**config.mk**
```make
export PLATFORM = asap7
export DESIGN_NAME = mem_align_unit
export DESIGN_NICKNAME = d
export VERILOG_FILES = /design/src/rtl/mem_align_unit.sv
export SDC_FILE = /design/constraint.sdc
export NUM_CORES = 1
export LEC_CHECK = 0
export ABC_AREA = 1
export BUFFER_PORTS_ARGS = -buffer_cell BUFx3_ASAP7_75t_R
export CAP_MARGIN = 10
export CORE_AREA = 0.5 0.5 12.4 12.6
export CORNER = BC
export DETAILED_ROUTE_END_ITERATION = 16
export DIE_AREA = 0 0 12.9 13.1
export PLACE_DENSITY = 0.83
export SLEW_MARGIN = 20
export SYNTH_ARGS = -nofsm -noshare
export SYNTH_HDL_FRONTEND = slang
export SYNTH_SLANG_ARGS = --single-unit
```
**constraint.sdc**
```tcl
# times in ps, capacitances in fF
create_clock -name CLK -period 430 [get_ports CLK]
set_clock_uncertainty 20 [all_clocks]
set_input_delay 21.5 -clock CLK [delete_from_list [all_inputs] [get_ports CLK]]
set_output_delay 21.5 -clock CLK [all_outputs]
set_load 3 [all_outputs]
```
**src/rtl/mem_align_unit.sv**
```systemverilog
// Data-side access sequencer in front of the BRAM data port: passes aligned
// accesses straight through and splits word-crossing loads/stores into aligned pieces.
module mem_align_unit #(
  parameter logic [31:0] IO_BASE = 32'h11000000
) (
  input  logic        CLK,
  input  logic        RST,
  input  logic        REQ_VALID,
  input  logic        REQ_WE,
  input  logic [31:0] REQ_ADDR,
  input  logic [31:0] REQ_WDATA,
  input  logic [1:0]  REQ_SIZE,
  input  logic        REQ_SIGN,
  output logic        STALL,
  output logic        RESP_VALID,
  output logic [31:0] RESP_RDATA,
  output logic [31:0] MEM_ADDR2,
  output logic [31:0] MEM_DIN2,
  output logic        MEM_WRITE2,
  output logic        MEM_READ2,
  output logic [1:0]  MEM_SIZE,
  output logic        MEM_SIGN,
  input  logic [31:0] MEM_DOUT2
);

  localparam int unsigned AW = 32;
  localparam int unsigned CW = 2;

  typedef enum logic [1:0] {IDLE, ST_SEQ, LD_HI, LD_WAIT} state_t;

  state_t          r_state;
  logic [CW-1:0]   r_cnt;
  logic            r_ld_pend;
  logic [31:0]     r_lo;

  logic [1:0]      w_off;
  logic            w_misaligned;
  logic            w_split;
  logic [AW-1:0]   w_base;
  logic [CW-1:0]   w_last_cnt;
  logic            w_last;
  logic [7:0]      w_wbyte;
  logic [63:0]     w_pair;
  logic [31:0]     w_word;
  logic [31:0]     w_ext;

  // Split decision: only cacheable space, only accesses that leave their word
  assign w_off        = REQ_ADDR[1:0];
  assign w_misaligned = ((REQ_SIZE == 2'd1) && (w_off == 2'd3)) ||
                        ((REQ_SIZE == 2'd2) && (w_off != 2'd0));
  assign w_split      = REQ_VALID && (REQ_ADDR < IO_BASE) && w_misaligned;
  assign w_base       = {REQ_ADDR[31:2], 2'b00};

  assign w_last_cnt   = (REQ_SIZE == 2'd1) ? CW'(1) : CW'(3);
  assign w_last       = (r_cnt == w_last_cnt);
  assign w_wbyte      = 8'(REQ_WDATA >> {r_cnt, 3'b000});

  // Merge low word (held) with high word (arriving now) and shift the access down
  assign w_pair       = {MEM_DOUT2, r_lo};
  assign w_word       = 32'(w_pair >> {w_off, 3'b000});
  assign w_ext        = (REQ_SIZE == 2'd1) ?
                        (REQ_SIGN ? {16'h0000, w_word[15:0]}
                                  : {{16{w_word[15]}}, w_word[15:0]}) :
                        w_word;

  always_ff @(posedge CLK) begin
    if (RST) begin
      r_state   <= IDLE;
      r_cnt     <= '0;
      r_ld_pend <= 1'b0;
      r_lo      <= '0;
    end else begin
      r_ld_pend <= 1'b0;
      case (r_state)
        IDLE: begin
          if (w_split) begin
            if (REQ_WE) begin
              r_cnt   <= CW'(1);
              r_state <= ST_SEQ;
            end else begin
              r_state <= LD_HI;
            end
          end else begin
            r_ld_pend <= REQ_VALID && !REQ_WE;
          end
        end
        ST_SEQ: begin
          if (w_last) begin
            r_cnt   <= '0;
            r_state <= IDLE;
          end else begin
            r_cnt   <= r_cnt + CW'(1);
          end
        end
        LD_HI: begin
          r_lo    <= MEM_DOUT2;
          r_state <= LD_WAIT;
        end
        LD_WAIT: r_state <= IDLE;
        default: r_state <= IDLE;
      endcase
    end
  end

  // Port drive: pass-through by default, overridden while sequencing
  always_comb begin
    MEM_ADDR2  = REQ_ADDR;
    MEM_DIN2   = REQ_WDATA;
    MEM_WRITE2 = REQ_VALID && REQ_WE;
    MEM_READ2  = REQ_VALID && !REQ_WE;
    MEM_SIZE   = REQ_SIZE;
    MEM_SIGN   = REQ_SIGN;
    STALL      = 1'b0;
    RESP_VALID = r_ld_pend;
    RESP_RDATA = MEM_DOUT2;

    case (r_state)
      IDLE: begin
        if (w_split) begin
          STALL    = 1'b1;
          MEM_SIGN = 1'b0;
          if (REQ_WE) begin
            MEM_DIN2   = {24'h000000, REQ_WDATA[7:0]};
            MEM_SIZE   = 2'd0;
            MEM_WRITE2 = 1'b1;
            MEM_READ2  = 1'b0;
          end else begin
            MEM_ADDR2  = w_base;
            MEM_SIZE   = 2'd2;
            MEM_WRITE2 = 1'b0;
            MEM_READ2  = 1'b1;
          end
        end
      end
      ST_SEQ: begin
        MEM_ADDR2  = REQ_ADDR + AW'(r_cnt);
        MEM_DIN2   = {24'h000000, w_wbyte};
        MEM_SIZE   = 2'd0;
        MEM_SIGN   = 1'b0;
        MEM_WRITE2 = 1'b1;
        MEM_READ2  = 1'b0;
        STALL      = !w_last;
      end
      LD_HI: begin
        MEM_ADDR2  = w_base + AW'(4);
        MEM_SIZE   = 2'd2;
        MEM_SIGN   = 1'b0;
        MEM_WRITE2 = 1'b0;
        MEM_READ2  = 1'b1;
        STALL      = 1'b1;
      end
      LD_WAIT: begin
        MEM_WRITE2 = 1'b0;
        MEM_READ2  = 1'b0;
        STALL      = 1'b0;
        RESP_VALID = 1'b1;
        RESP_RDATA = w_ext;
      end
      default: ;
    endcase

    // Reset silences every strobe regardless of state
    if (RST) begin
      STALL      = 1'b0;
      RESP_VALID = 1'b0;
      MEM_WRITE2 = 1'b0;
      MEM_READ2  = 1'b0;
    end
  end

endmodule

```
==> results.toml, run 1 <==
[worst_setup_path]
path_buf_inv = 5
end_kind = "primary output"
cp.required_ps = 389
cp_common_cell = "INVx1"
cp.arrival_ps = 357
cpMaxStageDelayCell = "FAx1"
crit_family = "buffers and inverters"
slowest_delay_ps = 61
crit_fanout = 12
path_cells = "INVx1 -> FAx1 -> INVx1 -> AO21x1 -> INVx2 -> NOR2x1 -> INVx1 -> NOR2x1 -> XOR2x2 -> BUFx3"
path_class = "flip-flop to primary output"
critPathLaunchType = "flip-flop"

[placed_design]
place_inst = 949
place.gp.congestion = 0.5627
place.detailed.hpwl_um = 1442
io_buffers = 205
dp_slack_ps = 81.78

[timing]
setup_ws_ps = 31.28
finalSetupViolations = 0
slew_violations = 0
fmax_ghz = 2.508
hold_viol = 0
rsz0062_at_grt = "no"
slew_headroom = 0.5067
period_needed_ps = 398.7
worst_pin_slew_ps = 157.9
fin_setup_tns_ps = 0
fin_crit_sh = 0.9273

[final_layout]
area.growth.synth_to_final_pct = 32.96
fin_util = 0.6974
final_common_cell = "BUFx3"
final_cell_mix = "BUFx3, NAND2x1, NOR2x1"
n_antenna_cell = 0
num-nets-final = 1046
drive_gt1_frac = 0.5058
fin_cells = 1031

[die]
die_area_um2 = 169.0
row_count = 44
start_util = 0.5245
coreArea_um2 = 140.5
die_h_um = 13.10
die_x_um = 12.90
ioPinCount = 206

[clock_network]
clk_latency_ps = 42
cts_max_level = 2
cts.sinks = 37
cts_tree = "done"
clk_transition_reported_paths_ps = 17
cts_resized = 0
cts_buffers = 5
cts_setup_buffers = 0
postCtsHoldBufs = 74
root_buffer = "BUFx4"
cts_buffer_depth = 2

[global_routing]
grt_pass1_wl_um = 3112
grt_max_degree = 65
track_usage = 0.1389
grt_pass1_vias = 7143
gr-total-overflow = 0

[yosys]
synth_cell_types = 37
synthesis.area_um2 = 73.69
synth_warnings = 1
syn_area_per_cell_um2 = 0.1063
ys_ff_latch = 37
ys_seq_area_frac = 0.1464
syn_inst = 693
syn_nets = 797

[outcome]
status = "completed"

[route]
wl_per_cell_um = 1.846
firstDrtPassIters = 3
drt_iter0_drc = 128
ant_nets = 0
wl_um = 1903
vias_per_cell = 7.038
num_vias = 7256
drc = 0

[worst_hold_path]
min_path_type = "input port to flip-flop"

[flow_run]
cap_viol_max_count = 0

[power_and_ir_drop]
power.density_nw_per_um2 = 4579
ir_worst_vdd_v = 0.001789
cellLeakagePower_nw = 64.29
## per-stage QoR
stage / total power, mW / cell area [um2] / hold WS, ps
floorplan: 0.2510 / 73.69 / 2.187
CTS: 0.4490 / 97.98 / 0.1517
finish: 0.4486 / 97.98 / 1.074
global route: 0.4603 / 97.98 / 0.4672
global placement: 0.3288 / 91.39 / 14.33
detailed placement: 0.3305 / 91.53 / 14.64
## sequential cells by signal (all words and copies together), names as in the netlist
register and count:
r_lo 32, r_ld_pend 1, r_state 2, r_cnt 2
## metal layers
layer  vias to the layer above  wire (um)  part of all wire  track usage
M1                        2837          -                 -            -
M2                        3781        646              0.34       0.3057
M4                         127        201              0.11      0.02674
M3                         511        976              0.51       0.3033
M5                           0         78             0.041      0.03163
M7                           -          0                 0            0
M6                           0          0                 0            0
## cells by family (layout without fill, tap and decap cells)
family / Yosys count / in the layout / synth area share
AOI/OAI and AO/OA: 243 / 243 / 0.3690
xor gates and xnor gates: 10 / 10 / 0.02216
adders and majority gates: 1 / 1 / 0.002770
buffers and inverters: 100 / 350 / 0.08310
DFF: 37 / 37 / 0.1464
and+or+nand+nor: 302 / 302 / 0.3765
## tightest hold or removal path, delay by kind of cell
family / cells / cell delay, ps
buffers and inverters: 3 / 37
AO/OA/AOI/OAI: 1 / 16
## area by class of cell
cell class	count	area, um2
Inverter	54	2.566
Multi-Input combinational cell	556	56.77
Sequential cell	37	10.79
Fill cell	749	42.52
Clock buffer	8	1.050
Tap cell	88	2.566
Timing Repair Buffer	288	24.23
## synth_stat cells (all sizes together)
cell type,count,area share
OR2,9,0.011
FA,1,0.0028
OAI22,3,0.0059
AO221,1,0.0020
NAND2,123,0.15
OR3,1,0.0012
AND4,6,0.0083
AND2,59,0.070
AOI211,2,0.0047
OA211,31,0.049
NOR2,80,0.097
AOI21,45,0.071
AO32,10,0.016
NAND3,7,0.015
AO22,17,0.030
OA21,60,0.083
OAI21,26,0.041
AO21,37,0.044
BUF,46,0.048
XOR2,10,0.022
AOI22,11,0.022
OR4,1,0.0014
AND3,11,0.013
INV,54,0.035
NOR3,5,0.011
DFFHQN,37,0.15
## power by group
group	leakage, nW	internal, mW	total, mW	switching, mW
sequential	6.10	0.131	0.132	0.000940
combinational	57.3	0.108	0.210	0.101
clock	0.881	0.0620	0.107	0.0452
## final timing paths
check                          startpoint                     to  slack (ps)  cells after the start
hold / removal              MEM_DOUT2[23]  r_lo[23]$_SDFFE_PP0P_           1                      4
hold reg to reg      r_lo[0]$_SDFFE_PP0P_   r_lo[0]$_SDFFE_PP0P_          37                      2
setup reg to reg  r_state[1]$_SDFFE_PP0P_  r_lo[17]$_SDFFE_PP0P_         150                      4
setup / recovery    r_cnt[1]$_SDFFE_PP0P_          MEM_ADDR2[23]          31                     10
Power figures use the tool's default switching activity.
==> inputs of run 2 (changes only) <==
- ABC_AREA: 1 -> not set
- CORE_AREA: 0.5 0.5 12.4 12.6 -> 0.5 0.5 12 12.2
- DIE_AREA: 0 0 12.9 13.1 -> 0 0 12.5 12.7
- PLACE_DENSITY: 0.83 -> 0.82
==> results.toml, run 2 <==
[worst_hold_path]
holdPathStages = 4
min_path_type = "input port to flip-flop"

[final_layout]
drive_gt1_frac = 0.6470
final_cell_mix = "BUFx3, OA211x2, AO21x1"
area.growth.synth_to_final_pct = 34.26
largest_reg_flops = 32
final_common_cell = "BUFx3"
top_register = "r_lo"
reg_top3 = "r_lo (32), r_cnt (2), r_state (2)"
n_antenna_cell = 0
num-nets-final = 916
seqCellArea_um2 = 10.79
fin_cells = 899
multi_input_area_um2 = 49.32
fillers = 694
finalInstanceArea_um2 = 87.99

[worst_setup_path]
path_cells = "INVx1 -> FAx1 -> INVx1 -> AND3x1 -> OA21x2 -> AND5x1 -> XOR2x2 -> BUFx3"
cp.required_ps = 389
cp_common_cell = "INVx1"
cpMaxStageDelayCell = "DFFHQNx1"
regToRegEndpoint = "r_lo[21]$_SDFFE_PP0P_"
reg2reg_from = "r_state[1]$_SDFFE_PP0P_"
path_class = "flip-flop to primary output"
cp.arrival_ps = 330
crit_path_start = "r_cnt[1]$_SDFFE_PP0P_"
slowest_delay_ps = 64
cp-endpoint = "MEM_ADDR2[20]"
crit_fanout = 13
r2r_cells = 6
end_kind = "primary output"
reg2reg_slack_ps = 161
critPathLaunchType = "flip-flop"

[die]
start_util = 0.4931
ioPinCount = 206
die_x_um = 12.50
die_area_um2 = 158.8
coreArea_um2 = 132.9
row_count = 43
die_h_um = 12.70

[timing]
fin_setup_tns_ps = 0
setup_ws_ps = 58.52
rsz0062_at_grt = "no"
fmax_ghz = 2.692
slew_violations = 0
fin_crit_sh = 0.8639
finalSetupViolations = 0
worst_pin_slew_ps = 193.6
hold_viol = 0
period_needed_ps = 371.5
slew_headroom = 0.3951
holdWs_ps = 1.145

[clock_network]
cts.sinks = 37
cts_max_level = 2
cts_tree = "done"
cts_resized = 0
cts_buffer_depth = 2
cts_buffers = 5
clk_latency_ps = 43
clk_transition_reported_paths_ps = 18
root_buffer = "BUFx4"
cts_setup_buffers = 0

[power_and_ir_drop]
power.density_nw_per_um2 = 4813
p_seq_frac = 0.310
cellLeakagePower_nw = 60.75
ir_worst_vdd_v = 0.002099
p_int_uw = 295.6
netSwitchingPower_uw = 127.8
pwr-share-clk = 0.256
p_sw_frac = 0.3018
comb_power_share = 0.434

[yosys]
synth_top_area_share = 0.1691
synth_warnings = 1
syn_area_per_cell_um2 = 0.1116
syn_inst = 587
synthesis.area_um2 = 65.54
yosysMostFrequentCell = "OA211x2"
yosys-top-cells-count = "OA211x2, AO21x1, OA21x2"
syn_nets = 691
synth_area_leader_cell = "OA211x2"
synth_flop_cell = "DFFHQNx1"
synth_cell_types = 34
synthArstFlopShare = 0
ys_ff_latch = 37
netlist_top_cells_area = "OA211x2, DFFHQNx1, OA21x2"
ys_seq_area_frac = 0.1646

[route]
drc = 0
m3WireLength_um = 913
drt_iter0_drc = 171
wirelength_m2_um = 595
wl_m4_um = 272
wl_per_cell_um = 2.048
firstDrtPassIters = 4
wl_um = 1841
ant_nets = 0
vias_per_cell = 7.600
num_vias = 6832

[placed_design]
place_inst = 834
dp_slack_ps = 110.4
place.detailed.hpwl_um = 1325
io_buffers = 205
dpl-instance-area_um2 = 82.79
place.gp.congestion = 0.5481

[global_routing]
grt_pass1_vias = 6558
track_usage = 0.1395
gr-total-overflow = 0
grt_max_degree = 57
grt_pass1_wl_um = 2921

[flow_run]
cap_viol_max_count = 0

[outcome]
status = "completed"
## run 2: final cells by class
cell class / count / share of cell area
tap: 86 / 0.02850
timing repair buffer: 270 / 0.2590
clock buffer: 8 / 0.01193
inverter: 34 / 0.01740
multi-input combinational: 464 / 0.5606
sequential: 37 / 0.1226
## run 2: what timing repair did
| action | CTS | global route |
|---|---|---|
| hold buffers | 56 | 1 |
| endpoints found under the setup margin | 0 | 0 |
| hold endpoints to repair | 37 | 1 |
## run 2: critical path: cells and delay by family, from the launching register on
kind                     cells  cell delay [ps]
adder cells (fa/ha/maj)      1               24
flip-flops                   1               64
XOR/XNOR                     1               26
AO/OA/AOI/OAI                1               35
buffers and inverters        3               70
AND/OR/NAND/NOR              2               66
## run 2: cells by family (layout without fill, tap and decap cells)
| kind of cell | after synthesis | count (layout) | synth area share |
|---|---|---|---|
| compound gates | 251 | 251 | 0.4216 |
| simple gates | 190 | 190 | 0.2741 |
| buf+inv | 86 | 312 | 0.08276 |
| flops | 37 | 37 | 0.1646 |
| xor+xnor | 22 | 22 | 0.05384 |
| fa+ha+maj | 1 | 1 | 0.003115 |
## run 2: metrics by stage
step | total power, mW | utilization
floorplan | 0.2316 | -
global placement | 0.3062 | 0.6229
detailed placement | 0.3074 | 0.6229
CTS | 0.4232 | 0.6615
global route | 0.4340 | 0.6620
finish | 0.4235 | 0.6620
## run 2: how the worst min path moves through the flow
stage | startpoint | end | slack [ps]
2_1_floorplan | REQ_VALID | r_ld_pend$_SDFF_PP0_ | 2
3_3_place_gp | RST | r_cnt[1]$_SDFFE_PP0P_ | 15
3_5_place_dp | RST | r_cnt[1]$_SDFFE_PP0P_ | 15
4_1_cts | MEM_DOUT2[27] | r_lo[27]$_SDFFE_PP0P_ | 0.9
5_1_grt | MEM_DOUT2[30] | r_lo[30]$_SDFFE_PP0P_ | 0.2
6_report | MEM_DOUT2[30] | r_lo[30]$_SDFFE_PP0P_ | 1
## run 2: power groups by stage
stage | logic (mW) | registers [mW] | clock network (mW)
4_1_cts | 0.183 | 0.131 | 0.109
3_3_place_gp | 0.170 | 0.136 | 0
3_5_place_dp | 0.171 | 0.136 | 0
2_1_floorplan | 0.0955 | 0.136 | 0
6_report | 0.184 | 0.131 | 0.108
5_1_grt | 0.189 | 0.131 | 0.113
## run 2: metal layers
layer	GRT usage	vias up	part of all wire
M7	0	-	0
M6	0	0	0
M5	0.03127	0	0.032
M4	0.06655	108	0.15
M3	0.2878	594	0.50
M2	0.2922	3511	0.32
M1	-	2619	-
==> inputs of run 3 (changes only) <==
- CORE_AREA: 0.5 0.5 12 12.2 -> 0.5 0.5 14.2 10.3
- DIE_AREA: 0 0 12.5 12.7 -> 0 0 14.7 10.8
==> results.toml, run 3 (synthesis results as in run 2) <==
[timing]
period_needed_ps = 372.8
fin_crit_sh = 0.8669
hold_viol = 0
fmax_ghz = 2.682
worst_pin_slew_ps = 199.9
rsz0062_at_grt = "no"
slew_headroom = 0.3754
fin_setup_tns_ps = 0
slew_violations = 0
finalSetupViolations = 0

[route]
firstDrtPassIters = 4
drc = 0
wl_per_cell_um = 2.192
drt_iter0_drc = 214
num_vias = 6937
wl_um = 1927
vias_per_cell = 7.892
ant_nets = 0

[clock_network]
clk_latency_ps = 42
cts_buffers = 5
cts_tree = "done"
cts_setup_buffers = 0
root_buffer = "BUFx4"
cts_buffer_depth = 2
cts_resized = 0
cts.sinks = 37
cts_max_level = 2
clk_transition_reported_paths_ps = 17

[global_routing]
grt_pass1_wl_um = 2993
gr-total-overflow = 0
grt_max_degree = 43
track_usage = 0.1456
grt_pass1_vias = 6391

[power_and_ir_drop]
p_total_uw = 395.9
ir_worst_vdd_v = 0.001641
power.density_nw_per_um2 = 4558
cellLeakagePower_nw = 60.15

[final_layout]
area.growth.synth_to_final_pct = 32.53
seqCellArea_um2 = 10.79
drive_gt1_frac = 0.6444
n_antenna_cell = 0
reg_top3 = "r_lo (32), r_cnt (2), r_state (2)"
final_common_cell = "BUFx3"
top_register = "r_lo"
fillers = 762
largest_reg_flops = 32
multi_input_area_um2 = 49.32
final_cell_mix = "BUFx3, OA211x2, AO21x1"
num-nets-final = 911

[placed_design]
place.gp.congestion = 0.5951
io_buffers = 205
place.detailed.hpwl_um = 1420

[die]
die_h_um = 10.80
row_count = 36
coreArea_um2 = 132.3
die_area_um2 = 158.8
die_x_um = 14.70
ioPinCount = 206
start_util = 0.4955

[worst_setup_path]
cp.arrival_ps = 331
path_class = "flip-flop to primary output"
crit_fanout = 13
end_kind = "primary output"
cp.required_ps = 389
critPathLaunchType = "flip-flop"

[outcome]
status = "completed"

[flow_run]
cap_viol_max_count = 0

[worst_hold_path]
min_path_type = "input port to flip-flop"
-- run 3: power by group --
group	total [mW]	switching (mW)	internal [mW]
combinational	0.184	0.0815	0.102
clock	0.0809	0.0444	0.0365
sequential	0.131	0.000835	0.131
-- run 3: what timing repair did --
| action | CTS | global route |
|---|---|---|
| hold endpoints to repair | 34 | 0 |
| setup endpoints to repair | 0 | 0 |
| hold buffers | 53 | 0 |
-- run 3: worst max-delay path, cell delays in order (launching register included) --
cell and delay, ps:
DFFHQNx1 65, INVx1 41, FAx1 24, INVx1 16, AND3x1 30, OA21x2 35
AND5x1 34, XOR2x2 26, BUFx3 14
-- run 3: metal layers --
| layer | track usage | routed length, um | up-vias |
|---|---|---|---|
| M7 | 0 | 0 | - |
| M6 | 0 | 0 | 0 |
| M5 | 0.03662 | 88 | 0 |
| M4 | 0.04475 | 298 | 149 |
| M3 | 0.2677 | 851 | 702 |
| M2 | 0.3612 | 688 | 3478 |
| M1 | - | - | 2608 |
-- run 3: final timing paths --
kind	startpoint	endpoint	slack (ps)	cells past startpoint
setup / recovery	r_cnt[1]$_SDFFE_PP0P_	MEM_ADDR2[20]	57	8
hold / removal	MEM_DOUT2[6]	r_lo[6]$_SDFFE_PP0P_	0.5	3
setup reg to reg	r_state[0]$_SDFFE_PP0P_	r_state[0]$_SDFFE_PP0P_	170	5
hold reg to reg	r_lo[7]$_SDFFE_PP0P_	r_lo[7]$_SDFFE_PP0P_	32	2
-- run 3: through the flow --
step | hold WS (ps) | cell area (um2) | setup WS [ps] | utilization | cells
CTS | 0.3027 | 86.85 | 60.42 | 0.6566 | 879
detailed placement | 14.19 | 82.29 | 107.1 | 0.6221 | 819
global route | 0.3547 | 86.85 | 45.42 | 0.6566 | 879
global placement | 13.84 | 82.29 | 114.5 | 0.6221 | 819
floorplan | 1.629 | 65.54 | 156.6 | - | 587
finish | 0.4522 | 86.85 | 57.21 | 0.6566 | 879
-- run 3: area by class of cell --
class / count / share of cell area
sequential: 37 / 0.1242
tap: 72 / 0.02417
multi-input combinational: 464 / 0.5679
clock buffer: 7 / 0.008058
timing repair buffer: 265 / 0.2580
inverter: 34 / 0.01763
